### src/rtl/case_conv_pkg.sv
// Shared encodings for the case-converting two-requester byte arbiter:
// conversion modes, arbiter FSM states and the default packet terminator.
package case_conv_pkg;

  typedef enum logic [1:0] {
    MODE_PASS     = 2'b00,
    MODE_UPPER    = 2'b01,
    MODE_LOWER    = 2'b10,
    MODE_PASS_ALT = 2'b11
  } conv_mode_t;

  typedef enum logic [1:0] {
    ST_IDLE   = 2'd0,
    ST_GRANT0 = 2'd1,
    ST_GRANT1 = 2'd2
  } arb_state_t;

  localparam logic [7:0] EOL_DEFAULT = 8'h0A;

  localparam logic [7:0] CASE_BIT_MASK = 8'h20;

  function automatic logic in_range(input logic [7:0] b,
                                    input logic [7:0] lo,
                                    input logic [7:0] hi);
    return (b >= lo) && (b <= hi);
  endfunction

endpackage

### src/rtl/case_conv_arb_if.sv
// Bundle of the requester, downstream and mode/counter signals of case_conv_arb.
// Handshake: a byte moves on a rising edge exactly when its valid and ready are
// both high; valid never waits on ready, and ready may depend on valid.
interface case_conv_arb_if #(
  parameter int CNT_W = 16
);

  logic [1:0]       mode;
  logic             req0_valid;
  logic [7:0]       req0_data;
  logic             req0_ready;
  logic             req1_valid;
  logic [7:0]       req1_data;
  logic             req1_ready;
  logic             out_valid;
  logic [7:0]       out_data;
  logic             out_src;
  logic             out_ready;
  logic [CNT_W-1:0] conv_count;

  modport slave (
    input  mode,
    input  req0_valid, req0_data,
    output req0_ready,
    input  req1_valid, req1_data,
    output req1_ready,
    output out_valid, out_data, out_src,
    input  out_ready,
    output conv_count
  );

  modport master (
    output mode,
    output req0_valid, req0_data,
    input  req0_ready,
    output req1_valid, req1_data,
    input  req1_ready,
    input  out_valid, out_data, out_src,
    output out_ready,
    input  conv_count
  );

endinterface

### src/rtl/case_conv_byte.sv
// Combinational ASCII case conversion of one byte; flags when the value changed.
module case_conv_byte
  import case_conv_pkg::*;
(
  input  logic [1:0] i_mode,
  input  logic [7:0] i_byte,
  output logic [7:0] o_byte,
  output logic       o_changed
);

  always_comb begin
    o_byte = i_byte;
    case (conv_mode_t'(i_mode))
      MODE_UPPER: if (in_range(i_byte, 8'h61, 8'h7A)) o_byte = i_byte & ~CASE_BIT_MASK;
      MODE_LOWER: if (in_range(i_byte, 8'h41, 8'h5A)) o_byte = i_byte | CASE_BIT_MASK;
      default:    o_byte = i_byte;
    endcase
    o_changed = (o_byte != i_byte);
  end

endmodule

### src/rtl/case_conv_arb.sv
// Round-robin packet arbiter between two byte requesters feeding a one-deep
// output register, with per-byte case conversion and a saturating change counter.
module case_conv_arb
  import case_conv_pkg::*;
#(
  parameter logic [7:0] EOL_BYTE = EOL_DEFAULT,
  parameter int         CNT_W    = 16
) (
  input  logic            clk,
  input  logic            reset,
  case_conv_arb_if.slave  bus,
  output arb_state_t      o_dbg_state
);

  arb_state_t       r_state;
  logic             r_ptr;
  logic             r_out_valid;
  logic [7:0]       r_out_data;
  logic             r_out_src;
  logic [CNT_W-1:0] r_conv_count;

  logic             w_slot_free;
  logic             w_ready0;
  logic             w_ready1;
  logic             w_acc0;
  logic             w_acc1;
  logic             w_accept;
  logic [7:0]       w_in_byte;
  logic [7:0]       w_conv_byte;
  logic             w_changed;
  logic             w_cnt_max;

  // The output register can take a new byte when empty or draining this cycle.
  assign w_slot_free = !r_out_valid || bus.out_ready;
  assign w_ready0    = !reset && (r_state == ST_GRANT0) && w_slot_free;
  assign w_ready1    = !reset && (r_state == ST_GRANT1) && w_slot_free;
  assign w_acc0      = w_ready0 && bus.req0_valid;
  assign w_acc1      = w_ready1 && bus.req1_valid;
  assign w_accept    = w_acc0 || w_acc1;
  assign w_in_byte   = w_acc1 ? bus.req1_data : bus.req0_data;
  assign w_cnt_max   = &r_conv_count;

  case_conv_byte u_conv (
    .i_mode    (bus.mode),
    .i_byte    (w_in_byte),
    .o_byte    (w_conv_byte),
    .o_changed (w_changed)
  );

  always_ff @(posedge clk) begin
    if (reset) begin
      r_state      <= ST_IDLE;
      r_ptr        <= 1'b0;
      r_out_valid  <= 1'b0;
      r_out_data   <= 8'h00;
      r_out_src    <= 1'b0;
      r_conv_count <= '0;
    end else begin
      if (w_accept) begin
        r_out_valid <= 1'b1;
        r_out_data  <= w_conv_byte;
        r_out_src   <= w_acc1;
        if (w_changed && !w_cnt_max) begin
          r_conv_count <= r_conv_count + {{(CNT_W-1){1'b0}}, 1'b1};
        end
      end else if (bus.out_ready) begin
        r_out_valid <= 1'b0;
      end

      case (r_state)
        ST_IDLE: begin
          if (bus.req0_valid && (!bus.req1_valid || !r_ptr)) begin
            r_state <= ST_GRANT0;
          end else if (bus.req1_valid) begin
            r_state <= ST_GRANT1;
          end
        end
        // The terminator is matched on the raw byte, before conversion.
        ST_GRANT0: begin
          if (w_acc0 && (bus.req0_data == EOL_BYTE)) begin
            r_state <= ST_IDLE;
            r_ptr   <= 1'b1;
          end
        end
        ST_GRANT1: begin
          if (w_acc1 && (bus.req1_data == EOL_BYTE)) begin
            r_state <= ST_IDLE;
            r_ptr   <= 1'b0;
          end
        end
        default: r_state <= ST_IDLE;
      endcase
    end
  end

  assign bus.req0_ready = w_ready0;
  assign bus.req1_ready = w_ready1;
  assign bus.out_valid  = r_out_valid;
  assign bus.out_data   = r_out_data;
  assign bus.out_src    = r_out_src;
  assign bus.conv_count = r_conv_count;
  assign o_dbg_state    = r_state;

endmodule

### src/flat_wrapper.sv
// flat-port wrapper written by rule: the top's interface ports become plain ports
module case_conv_arb_flat import case_conv_pkg::*;
#(
  parameter logic [7:0] EOL_BYTE = EOL_DEFAULT,
  parameter int         CNT_W    = 16
)
  (clk, reset, o_dbg_state, bus_mode, bus_req0_valid, bus_req0_data, bus_req0_ready, bus_req1_valid, bus_req1_data, bus_req1_ready, bus_out_valid, bus_out_data, bus_out_src, bus_out_ready, bus_conv_count);
  case_conv_arb_if #(.CNT_W(CNT_W)) bus_i ();
  input  logic clk;
  input  logic reset;
  output arb_state_t o_dbg_state;
  input wire logic [$bits(bus_i.mode)-1:0] bus_mode;
  input wire logic [$bits(bus_i.req0_valid)-1:0] bus_req0_valid;
  input wire logic [$bits(bus_i.req0_data)-1:0] bus_req0_data;
  output wire logic [$bits(bus_i.req0_ready)-1:0] bus_req0_ready;
  input wire logic [$bits(bus_i.req1_valid)-1:0] bus_req1_valid;
  input wire logic [$bits(bus_i.req1_data)-1:0] bus_req1_data;
  output wire logic [$bits(bus_i.req1_ready)-1:0] bus_req1_ready;
  output wire logic [$bits(bus_i.out_valid)-1:0] bus_out_valid;
  output wire logic [$bits(bus_i.out_data)-1:0] bus_out_data;
  output wire logic [$bits(bus_i.out_src)-1:0] bus_out_src;
  input wire logic [$bits(bus_i.out_ready)-1:0] bus_out_ready;
  output wire logic [$bits(bus_i.conv_count)-1:0] bus_conv_count;
  assign bus_i.mode = bus_mode;
  assign bus_i.req0_valid = bus_req0_valid;
  assign bus_i.req0_data = bus_req0_data;
  assign bus_req0_ready = bus_i.req0_ready;
  assign bus_i.req1_valid = bus_req1_valid;
  assign bus_i.req1_data = bus_req1_data;
  assign bus_req1_ready = bus_i.req1_ready;
  assign bus_out_valid = bus_i.out_valid;
  assign bus_out_data = bus_i.out_data;
  assign bus_out_src = bus_i.out_src;
  assign bus_i.out_ready = bus_out_ready;
  assign bus_conv_count = bus_i.conv_count;
  case_conv_arb #(.EOL_BYTE(EOL_BYTE), .CNT_W(CNT_W)) u_core (.clk(clk), .reset(reset), .bus(bus_i), .o_dbg_state(o_dbg_state));
endmodule
### config.mk
export PLATFORM = ihp-sg13g2
export DESIGN_NAME = case_conv_arb_flat
export DESIGN_NICKNAME = d
export VERILOG_FILES = /design/src/rtl/case_conv_pkg.sv /design/src/rtl/case_conv_arb_if.sv /design/src/rtl/case_conv_byte.sv /design/src/rtl/case_conv_arb.sv /design/src/flat_wrapper.sv
export SDC_FILE = /design/constraint.sdc
export NUM_CORES = 1
export LEC_CHECK = 0
export ABC_AREA = 0
export BUFFER_PORTS_ARGS = -buffer_cell sg13g2_buf_4
export CORE_UTILIZATION = 40
export CTS_BUF_LIST = sg13g2_buf_16
export DETAILED_ROUTE_END_ITERATION = 8
export GPL_TIMING_DRIVEN = 0
export HOLD_SLACK_MARGIN = 0.12
export PLACE_DENSITY = 0.71
export REMOVE_ABC_BUFFERS = 1
export SLEW_MARGIN = 20
export SYNTH_ARGS = -nofsm -noshare
export SYNTH_HDL_FRONTEND = slang
export SYNTH_SLANG_ARGS = --single-unit
### constraint.sdc
create_clock -name clk -period 2.7 [get_ports clk]
set_clock_uncertainty 0.1 [all_clocks]
set_input_delay 0.135 -clock clk [delete_from_list [all_inputs] [get_ports clk]]
set_output_delay 0.135 -clock clk [all_outputs]
set_load 0.05 [all_outputs]
# Word level (Yosys, flattened, before mapping)
# Cells that the tools add are included.
[classes]
addsub = 1
n_lt_le_gt_ge = 4
n_eq_ne = 10
mux = 14
n_reduce_logical = 27
[ops]
columns = ["op", "count"]
rows = [
  ["adder 16 x 1 -> 16 bit, second input constant", 1],
  ["== test 8 x 4 -> 1 bit, second input constant", 2],
  ["greater-or-equal comparator 8 x 7 -> 1 bit, second input constant", 2],
  ["less-or-equal comparator 8 x 7 -> 1 bit, second input constant", 2],
  ["AND reduction 16 bit", 1],
  ["logical AND 1 bit", 12],
  ["2-to-1 mux 6 bit", 2],
  ["one-hot mux 6 bit (2 select lines)", 1],
  ["2-to-1 mux 2 bit", 4],
  ["2-to-1 mux 8 bit", 1],
  ["inequality test 8 bit", 1],
  ["one-hot mux 2 bit (3 select lines)", 1],
  ["AND reduction 3 bit", 2],
  ["zero test 1 bit", 5],
  ["== test 2 x 1 -> 1 bit, second input constant", 2],
  ["== test 2 bit, second input constant", 2],
  ["2-to-1 mux 1 bit", 4],
  ["inequality test 2 bit, second input constant", 2],
  ["nonzero test 2 bit", 2],
  ["logical OR 1 bit", 3],
  ["inequality test 3 x 2 -> 1 bit, second input constant", 1],
  ["zero test 2 bit", 1],
  ["one-hot mux 1 bit (2 select lines)", 1],
  ["AND reduction 2 bit", 1],
]
[totals]
register_bits = 29
inputBits = 23
output_inout_bits = 30
wordCells = 62

# Logic depth before layout (Yosys ltp)
# Gate-level depths: netlist of the first run.
[depth]
depth_word = 12
ltp_mapped = 9

# Modules after synthesis
# A second synthesis of the first run with hierarchy kept.
[hier_totals]
hier_cells = 193
area_unflattened_um2 = 3108.1
[by_module_without_submodules]
columns = ["module", "n_inst", "cells_each", "area_each_um2", "seq_area_each_um2"]
rows = [
  ["case_conv_arb", 1, 170, 2910.3, 1420.7],
  ["case_conv_byte", 1, 23, 197.8, 0.0],
]

# Worst setup path before layout of the first run
# Ideal clock, no wire load.
[synth_timing]
path_kind = "reg2reg"
from = "register u_core.r_state[1], in the netlist u_core.o_dbg_state[1]"
to = "register u_core.r_out_data[0], in the netlist u_core.bus.out_data[0]"
setup_time_ns = 0.138
arrival_ns = 1.770
required_time_ns = 2.462
path_slack_ns = 0.691
stages_incl_launch_ff = 5
n_path_buf = 0
synth_period_minus_slack_ns = 2.009
path_cell_list = "dfrbpq_1 > inv_1 > nor4_1 > a221oi_1 > nor3_1"
[synth_via]
elab_chain_cells = 7
[synth_lines]
columns = ["element", "line_no", "source"]
rows = [
  ["start: declaration", "case_conv_arb.sv:15", "arb_state_t r_state;"],
  ["start signal: assignment", "case_conv_arb.sv:52", "r_state <= ST_IDLE;"],
  ["start signal: assignment", "case_conv_arb.sv:73", "r_state <= ST_GRANT0;"],
  ["start signal: assignment", "case_conv_arb.sv:75", "r_state <= ST_GRANT1;"],
  ["== test 2 bit *", "case_conv_arb.sv:36", "assign w_ready1 = !reset && (r_state == ST_GRANT1) && w_slot_free;"],
  ["logical AND 1 bit * (2 in series)", "case_conv_arb.sv:36", ""],
  ["net bus_req1_ready", "flat_wrapper.sv:18", "output wire logic [$bits(bus_i.req1_ready)-1:0] bus_req1_ready;"],
  ["logical AND 1 bit *", "case_conv_arb.sv:38", "assign w_acc1 = w_ready1 && bus.req1_valid;"],
  ["2-to-1 mux 8 bit", "case_conv_arb.sv:40", "assign w_in_byte = w_acc1 ? bus.req1_data : bus.req0_data;"],
  ["2-to-1 mux 6 bit (on tied branches)", "case_conv_byte.sv:15, case_conv_byte.sv:14", ""],
  ["one-hot mux 6 bit (2 select lines)", "case_conv_byte.sv:13", "case (conv_mode_t'(i_mode))"],
  ["end signal: assignment", "case_conv_arb.sv:61", "r_out_data <= w_conv_byte;"],
  ["end: declaration", "case_conv_arb.sv:18", "logic [7:0] r_out_data;"],
]
# Mark *: on every way through the listed nets, which the timed path passes. The rest lies on a longest branch.
# A chain may end at the register's enable or synchronous reset.

# Worst setup path in the final report of the first run
[layout_timing]
from = "input port reset"
to = "register u_core.r_conv_count[13], in the netlist u_core.bus.conv_count[13]"
[layout_via]
elab_chain_cells = 12
[layout_lines]
columns = ["element", "line_no", "source"]
rows = [
  ["start: declaration", "flat_wrapper.sv:10", "input logic reset;"],
  ["zero test 1 bit", "case_conv_arb.sv:35, case_conv_arb.sv:36", ""],
  ["logical AND 1 bit (2 in series)", "case_conv_arb.sv:36", ""],
  ["logical AND 1 bit", "case_conv_arb.sv:38", ""],
  ["2-to-1 mux 8 bit", "case_conv_arb.sv:40", ""],
  ["greater-or-equal comparator 8 x 7 -> 1 bit or less-or-equal comparator 8 x 7 -> 1 bit (tied branches)", "case_conv_pkg.sv:25", "return (b >= lo) && (b <= hi);"],
  ["logical AND 1 bit", "case_conv_pkg.sv:25", ""],
  ["2-to-1 mux 6 bit (on tied branches)", "case_conv_byte.sv:15, case_conv_byte.sv:14", ""],
  ["one-hot mux 6 bit (2 select lines)", "case_conv_byte.sv:13", ""],
  ["inequality test 8 bit", "case_conv_byte.sv:18", "o_changed = (o_byte != i_byte);"],
  ["logical AND 1 bit", "case_conv_arb.sv:63", "if (w_changed && !w_cnt_max) begin"],
  ["AND reduction 2 bit (no source line)", "-", ""],
  ["end signal: assignment", "case_conv_arb.sv:64", "r_conv_count <= r_conv_count + {{(CNT_W-1){1'b0}}, 1'b1};"],
  ["end: declaration", "case_conv_arb.sv:20", "logic [CNT_W-1:0] r_conv_count;"],
]
# Parallel ways exist; a longest one is shown, timed or not.

==> flow_summary.json, run 1 <==
{
  "rsz0062_at_grt": "no",
  "metal4_length_um": 169,
  "finalWirelength_um": 7050,
  "worstMarginPinSlew_ns": 0.758,
  "drv_fanout": 0,
  "grt_max_degree": 9,
  "grt_pass1_wl_um": 11500,
  "cts_root_buf": "buf_16",
  "pre_cts_ws_ns": 0.368,
  "place_hpwl_um": 5500,
  "placed_area_mm2": 0.00414,
  "cp-end-kind": "register",
  "drc": 0,
  "worstPathCellList": "buf_4 > buf_1 > buf_1 > or3_1 > buf_1 > nand4_1 > a221oi_1 > buf_1 > buf_1 > nand4_1 > mux2_1",
  "fin_cells": 317,
  "dr.first_iter.drc_count": 111,
  "crit_buf_inv": 6,
  "synth_top_area_share_pct": 44.4,
  "postLayoutCoreUtil_pct": 61.9,
  "hold_viol_final": 0,
  "ys_seq_area_share_pct": 44.4,
  "io_pins": 53,
  "synthTopCellsByArea": "dfrbpq_1 44%, nor3_1 5.7%, nor2_1 5.2%",
  "fin_ws_ns": 0.553,
  "metal2_length_um": 3960,
  "netlist-cell-type-count": 29,
  "dieArea_mm2": 0.0155,
  "clockBufferDepth": 2,
  "pwr_density_cell_mw_per_mm2": 283,
  "hp-class": "in2reg",
  "antennaDiodeCount": 0,
  "io_buffers": 52,
  "worstPathArrival_ns": 2.09,
  "holdBufCountCts": 13,
  "ant_nets": 0,
  "core_area_mm2": 0.00772,
  "cts_buffers": 9,
  "yosysMostFrequentCell": "dfrbpq_1",
  "maxCapViolCount": 0,
  "p_leak_nw": 221,
  "crit_top_cell": "buf_1",
  "grt_pass1_vias": 1807,
  "total_power_mw": 1.35,
  "timing.final.crit_share_pct": 79.5,
  "design_area_mm2": 0.00478,
  "grt_usage_pct": 6.71,
  "ctsResizeCount": 0,
  "start_kind": "primary input",
  "worstSkewPairLatency_ns": 0.16,
  "die_w_um": 124,
  "cts_tree": "built",
  "routed_via_density": 5.50,
  "ir_drop_mv": 2.95,
  "n_tap_cell": 0,
  "drt_pass1_iterations": 4,
  "area_delta_synth_final_pct": 49.4,
  "synth_top_area_cell": "dfrbpq_1",
  "netlist_area_mm2": 0.00320,
  "post-cts-setup-buffers": 0,
  "cts_sinks": 29,
  "htreeDepth": 3,
  "crit_required_ns": 2.64,
  "cpMaxStageDelayCell": "nand4_1",
  "crit_type": "in2reg",
  "antenna_found_initial": 0,
  "gp_congestion": 0.536,
  "dieHeight_um": 124,
  "vias": 1743,
  "timing.fmax_mhz": 466,
  "drive_above_1_share_pct": 19.9,
  "synth-seq-cells": 29,
  "wl_metal3_um": 2920,
  "drv_slew": 0,
  "status": "finished clean",
  "crit_family": "buffers and inverters",
  "initial_core_util_pct": 41.4,
  "fin_crit_ns": 2.15,
  "rows": 23,
  "synth_common_cells": "29 x dfrbpq_1, 23 x nor2_1, 20 x nor3_1",
  "avgSynthCellArea_um2": 15.3,
  "synthCells": 209,
  "slew_headroom_pct": 69.8,
  "num-nets-final": 339,
  "cp_max_fo": 8,
  "wl_per_cell_um": 22.2,
  "overflow": 0,
  "ys_warn_count": 1,
  "clkSlewWorstSetupHoldPaths_ns": 0.02,
  "slowest_delay_ns": 0.25,
  "final-setup-viol-count": 0,
  "synth_ff_type": "dfrbpq_1",
  "dp.cells": 292
}
-- worst paths after layout --
kind,slack (ns),end,startpoint,cells after the start
worst max register to register,0.60,u_core.bus.conv_count[13],u_core.bus.out_valid,9
worst min register to register,0.21,u_core.bus.out_src,u_core.bus.out_src,2
worst max-delay path,0.55,u_core.bus.conv_count[13],reset,11
worst min-delay path,0.13,u_core.bus.out_data[5],bus_mode[0],3
-- cell type report --
cell class              count  area [um^2]
tie cells                  29          210
fillers                   413         2940
clock buffers               9          408
repair buffers             79         1070
multi-input cells         156         1590
flip-flops and latches     29         1420
inverters                  12         65.3
clock inverters             3         16.3
-- kinds of logic (layout without fill, tap and decap cells) --
kind of cell           after synthesis  after routing  share of synthesized area (%)
AND/OR/NAND/NOR                    111            111                           32.0
AO/OA/AOI/OAI                       37             37                           13.4
flip-flops                          29             29                           44.4
buffers and inverters               23            103                           5.68
multiplexers                         6              6                           3.41
XOR/XNOR                             2              2                          0.908
other                                1             29                          0.227
-- placed cells by master, fill, tap and decap left out, types with 3 or more instances in the layout --
cell            n
buf_4          52
dfrbpq_1       29
tiehi          29
nor2_1         23
nor3_1         20
nor2b_1        16
inv_1          15
buf_1          14
dlygate4sd3_1  13
nand3_1        12
a21oi_1        12
a221oi_1       10
a21o_1         10
buf_16          9
nand2_1         8
nand4_1         7
mux2_1          6
nand2b_1        5
and2_1          5
o21ai_1         4
and4_1          4
and3_1          3
-- stage by stage --
| stage | TNS, ns | hold WS (ns) |
|---|---|---|
| after global placement | -1.26 | 0.205 |
| after global routing | 0 | 0.127 |
| after floorplan | 0 | 0.0877 |
| after CTS | 0 | 0.120 |
| after detailed placement | 0 | 0.205 |
| final | 0 | 0.130 |
-- flip-flops by register name, summed over array words and instances, names as in the netlist --
register,cells
u_core.bus.out_valid,1
u_core.bus.out_src,1
u_core.o_dbg_state,2
u_core.bus.conv_count,16
u_core.r_ptr,1
u_core.bus.out_data,8
-- tightest hold or removal path: stages --
cell and delay (ns):
buf_4 0.08, nand2b_1 0.07, a221oi_1 0.07
-- power breakdown --
part           internal (mW)  switching, mW  total, mW
clock                  0.486          0.164      0.650
sequential             0.594        0.00402      0.598
combinational         0.0506         0.0540      0.105
-- per-layer routing --
| layer | up-vias | GRT usage (%) | share of wire (%) |
|---|---|---|---|
| Metal5 | - | 0 | 0 |
| Metal4 | 0 | 0 | 2.4 |
| Metal3 | 22 | 9.74 | 41 |
| Metal2 | 766 | 18.2 | 56 |
| Metal1 | 955 | - | - |
(Power assumes the default switching activity.)
==> run 2, diff against run 1 <==
- clock period: 2.7 -> 2.06 ns (I/O delays scaled with it)
==> run 2 against run 1 <==
  * Non-clock buffer count rose by 7
  * Sequential power rose by 31%
  * Core utilization up 1.6 points
  * Sequential share of layout area down 0.73 points
  * Final cell count grew 2.2%
  * Combinational power is 38% higher
  * Critical path type unchanged
  * Critical endpoint is now u_core.bus.out_data[2]
==> flow_summary.json, run 2 (synthesized netlist as in run 1, its figures left out) <==
{
  "status": "finished clean",
  "die_w_um": 124,
  "postLayoutCoreUtil_pct": 63.4,
  "n_tap_cell": 0,
  "htreeDepth": 3,
  "worstMarginPinSlew_ns": 0.754,
  "cp-end-kind": "register",
  "clkSlewWorstSetupHoldPaths_ns": 0.02,
  "ant_nets": 0,
  "crit_required_ns": 2.00,
  "fin_crit_ns": 1.97,
  "worstPathArrival_ns": 1.90,
  "initial_core_util_pct": 41.4,
  "start_kind": "primary input",
  "cts_sinks": 29,
  "drv_fanout": 0,
  "p_leak_nw": 216,
  "r2r_setup_slack_ns": 0.12,
  "layout_common_cells": "52 x buf_4, 29 x dfrbpq_1, 29 x tiehi",
  "cts_root_buf": "buf_16",
  "finalWirelength_um": 7140,
  "maxCapViolCount": 0,
  "area_delta_synth_final_pct": 53.2,
  "slew_headroom_pct": 69.9,
  "dp.cells": 292,
  "grt_pass1_wl_um": 11700,
  "regArea_mm2": 0.00142,
  "drv_slew": 0,
  "drc": 0,
  "reg2reg_depth": 5,
  "drt_pass1_iterations": 4,
  "final-setup-viol-count": 0,
  "design_area_mm2": 0.00490,
  "dr.first_iter.drc_count": 121,
  "cts_buffers": 9,
  "hp-class": "in2reg",
  "dieArea_mm2": 0.0155,
  "drive_above_1_share_pct": 21.0,
  "gp_congestion": 0.536,
  "setup.worst_path.end": "u_core.bus.out_data[2]",
  "cp-startpoint": "reset",
  "hold_viol_final": 0,
  "num-nets-final": 346,
  "clockBufferDepth": 2,
  "ir_drop_mv": 4.87,
  "io_pins": 53,
  "antennaDiodeCount": 0,
  "multi_input_area_mm2": 0.00159,
  "reg2reg_from": "u_core.o_dbg_state[1]",
  "dieHeight_um": 124,
  "layout_commonest_cell": "buf_4",
  "rows": 23,
  "reg2reg_to": "u_core.bus.out_data[2]",
  "grt_pass1_vias": 1838,
  "cts_tree": "built",
  "io_buffers": 52,
  "placed_area_mm2": 0.00414,
  "largest_register_ffs": 16,
  "grt_max_degree": 9,
  "crit_type": "in2reg",
  "timing.final.crit_share_pct": 95.4,
  "overflow": 0,
  "cp_max_fo": 8,
  "antenna_found_initial": 0,
  "routed_via_density": 5.47,
  "timing.fmax_mhz": 509,
  "fin_cells": 324,
  "wl_per_cell_um": 22.0,
  "vias": 1772,
  "core_area_mm2": 0.00772,
  "grt_usage_pct": 6.76,
  "pwr_density_cell_mw_per_mm2": 363,
  "place_hpwl_um": 5500,
  "worstSkewPairLatency_ns": 0.16,
  "nFillCells": 403
}
==> run 2: metrics by stage <==
step	hold WS, ns	setup slack, ns	power [mW]	setup TNS (ns)
4_1_cts	0.121	0.0452	1.79	0
6_report	0.135	0.0942	1.78	0
3_3_place_gp	0.199	-0.827	0.904	-8.51
5_1_grt	0.140	-0.00555	1.83	-0.00555
3_5_place_dp	0.205	-0.240	0.910	-0.934
2_1_floorplan	0.0557	-0.359	0.845	-2.61
==> run 2: what timing repair did <==
item                                    4_1_cts  5_1_grt
cloned                                        0        0
pin swaps                                     1        1
endpoints found under the setup margin        2        7
endpoints found under the hold margin        13        0
hold buffers                                 19        0
gates resized for setup                       1        4
setup buffers                                 1        0
==> run 2: how the worst min path moves through the flow <==
| stage | from | endpoint | slack [ns] | depth (start not counted) |
|---|---|---|---|---|
| 2_1_floorplan | reset | u_core.bus.conv_count[10] | 0.06 | 1 |
| 3_3_place_gp | bus_req1_data[2] | u_core.bus.out_data[2] | 0.20 | 3 |
| 3_5_place_dp | u_core.r_ptr | u_core.r_ptr | 0.21 | 2 |
| 4_1_cts | bus_req1_data[5] | u_core.r_ptr | 0.12 | 3 |
| 5_1_grt | bus_req1_data[5] | u_core.r_ptr | 0.14 | 3 |
| 6_report | bus_req1_data[5] | u_core.r_ptr | 0.13 | 3 |
==> run 2: layer usage <==
metal / up-vias / share of wire, % / GRT usage (%) / wire length (um)
Metal1: 965 / - / - / -
Metal2: 781 / 57 / 18.3 / 4040
Metal3: 26 / 41 / 9.81 / 2930
Metal4: 0 / 2.3 / 0 / 167
Metal5: - / 0 / 0 / 0
==> run 2: power breakdown <==
| group | switching, mW | internal (mW) |
|---|---|---|
| Clock | 0.214 | 0.637 |
| Combinational | 0.0723 | 0.0728 |
| Sequential | 0.00541 | 0.778 |
| Total | 0.292 | 1.49 |
==> run 2: layout make-up <==
cell class / instances / area share [%]
flip-flops and latches: 29 / 29.0
multi-input cells: 156 / 32.6
repair buffers: 86 / 24.1
clock inverters: 3 / 0.333
clock buffers: 9 / 8.34
tie cells: 29 / 4.30
inverters: 12 / 1.33
==> run 2: critical path, stage by stage <==
cell           delay (ns)
buf_4                0.06
buf_1                0.13
buf_1                0.19
nor4_1               0.64
a221oi_1             0.24
nor3_1               0.13
dlygate4sd3_1        0.41
==> run 3, diff against run 2 <==
- ABC_AREA: 0 -> 1
- TNS_END_PERCENT: default -> 50
==> run 3 against run 2 <==
  * Die area increased by 1.1%
  * First-iteration DRC count decreased by 25%
  * Clock-buffer cell count unchanged
  * Final cell count increased by 17%
  * Core utilization increased by 2.9 points
  * Sequential power increased by 1%
  * Maximum frequency increased by 2.3%
  * Worst setup slack improved by 0.044 ns
  * Cell area increased by 5.7%
  * Largest power group unchanged
==> flow_summary.json, run 3 <==
{
  "status": "finished clean",
  "hp-class": "in2reg",
  "cp_max_fo": 8,
  "drv_fanout": 0,
  "rsz0062_at_grt": "yes",
  "htreeDepth": 3,
  "postLayoutCoreUtil_pct": 66.3,
  "worstPathArrival_ns": 1.85,
  "pre_cts_ws_ns": -0.778,
  "cts_buffers": 9,
  "worstPathCellList": "nand3_1 > nor2_2 > nand3_1 > nor3_2 > nand3_1 > nor3_2 > nand3_1 > nor3_2 > nor2_2 > buf_4 > buf_4 > nand2_2 > buf_2 > nand2_1 > a21oi_1",
  "placed_area_mm2": 0.00421,
  "cpMaxStageDelayCell": "dfrbpq_2",
  "antennaDiodeCount": 0,
  "crit_required_ns": 1.99,
  "start_kind": "register",
  "crit_family": "simple AND/OR/NAND/NOR gates",
  "final-setup-viol-count": 0,
  "clockBufferDepth": 2,
  "grt_usage_pct": 6.96,
  "timing.final.crit_share_pct": 93.3,
  "synth-seq-cells": 29,
  "synth_common_cells": "36 x nand2_1, 29 x dfrbpq_1, 25 x inv_1, 25 x nand3_1, 23 x a21oi_1",
  "ant_nets": 0,
  "drc": 0,
  "synthTopCellsByArea": "dfrbpq_1 44%, nand2_1 8.0%, nand3_1 7.0%",
  "vias": 1945,
  "grt_pass1_vias": 1931,
  "place_hpwl_um": 5390,
  "die_w_um": 125,
  "initial_core_util_pct": 41.6,
  "pwr_density_cell_mw_per_mm2": 352,
  "grt_max_degree": 9,
  "synthCells": 236,
  "worstMarginPinSlew_ns": 0.212,
  "dieHeight_um": 125,
  "p_leak_nw": 205,
  "crit_top_cell": "nand3_1",
  "gp_congestion": 0.574,
  "drv_slew": 0,
  "slowest_delay_ns": 0.20,
  "io_buffers": 52,
  "crit_buf_inv": 3,
  "total_power_mw": 1.82,
  "netlist_area_mm2": 0.00325,
  "routed_via_density": 5.13,
  "num-nets-final": 401,
  "slew_headroom_pct": 91.6,
  "layout_commonest_cell": "buf_4",
  "finalWirelength_um": 7760,
  "netlist-cell-type-count": 26,
  "antenna_found_initial": 0,
  "synth_ff_type": "dfrbpq_1",
  "area_delta_synth_final_pct": 59.4,
  "core_area_mm2": 0.00780,
  "wl_per_cell_um": 20.5,
  "ir_drop_mv": 2.95,
  "cts_tree": "built",
  "ys_seq_area_share_pct": 43.8,
  "worstSkewPairLatency_ns": 0.16,
  "drt_pass1_iterations": 4,
  "rows": 23,
  "ys_warn_count": 1,
  "cts_sinks": 29,
  "cts_root_buf": "buf_16",
  "hold_viol_final": 0,
  "drive_above_1_share_pct": 26.9,
  "fin_ws_ns": 0.138,
  "largest_register_ffs": 16,
  "n_tap_cell": 0,
  "fin_crit_ns": 1.92,
  "design_area_mm2": 0.00517,
  "dieArea_mm2": 0.0156,
  "maxCapViolCount": 0,
  "crit_type": "reg2reg",
  "timing.fmax_mhz": 520,
  "layout_common_cells": "55 x buf_4, 43 x buf_1, 34 x nand2_1",
  "clkSlewWorstSetupHoldPaths_ns": 0.02,
  "overflow": 0,
  "cp-end-kind": "register",
  "yosysMostFrequentCell": "nand2_1",
  "hold_ws_ns": 0.132,
  "dr.first_iter.drc_count": 91,
  "grt_pass1_wl_um": 12000,
  "synth_top_area_share_pct": 43.8,
  "synth_top_area_cell": "dfrbpq_1",
  "io_pins": 53,
  "avgSynthCellArea_um2": 13.8
}
-- run 3: cell types whose count changed after synthesis, sizes merged, moves of 13 or more --
cell,previous run,this run
nor2b,17,2
nand3,12,25
inv,12,26
nand2,8,37
-- run 3: through the flow --
stage | instances | TNS [ns]
4_1_cts | 370 | 0
6_report | 379 | 0
3_5_place_dp | 322 | -9.90
2_1_floorplan | 255 | -4.02
5_1_grt | 379 | -0.0482
3_3_place_gp | 307 | -8.68
-- run 3: worst paths after layout --
check / end / slack, ns / cells past startpoint / from
worst min register to register: u_core.bus.out_src / 0.22 / 2 / u_core.bus.out_src
worst max register to register: u_core.bus.conv_count[14] / 0.14 / 15 / u_core.bus.conv_count[0]
worst min-delay path: u_core.bus.conv_count[12] / 0.13 / 3 / reset
worst max-delay path: u_core.bus.conv_count[14] / 0.14 / 15 / u_core.bus.conv_count[0]
-- run 3: cells by family after synthesis --
kind of cell	after synthesis	share of synthesized area, %
compound gates	36	10.1
xor+xnor	11	4.92
buf+inv	35	7.60
flops	29	43.8
other cells	1	0.224
simple gates	124	33.4
-- run 3: where the power goes --
part	switching (mW)	internal, mW
Clock	0.223	0.637
Sequential	0.00760	0.786
Combinational	0.0943	0.0725
-- run 3: metal layers --
metal	part of all wire (%)	wire length, um	track usage, %	up-vias
Metal2	54	4190	18.7	835
Metal3	42	3260	10.2	54
Metal5	0	0	0	-
Metal4	4.0	307	0	0
Metal1	-	-	-	1056
-- run 3: area by class of cell --
cell class | instances | area (um^2)
Clock buffer | 9 | 408
Clock inverter | 3 | 16.3
Fill cell | 402 | 2630
Inverter | 26 | 149
Multi-Input combinational cell | 171 | 1610
Sequential cell | 29 | 1430
Tie cell | 29 | 210
Timing Repair Buffer | 112 | 1350
-- run 3: timing repair --
item,CTS,global route
resized for setup,22,12
hold buffers,6,1
pin swaps,9,15
endpoints found under the setup margin,16,16
endpoints found under the hold margin,7,1
setup buffers,30,13
-- run 3: worst min-delay path, cell delays in order --
cell     delay (ns)
buf_4          0.07
buf_2          0.13
a21oi_1        0.05
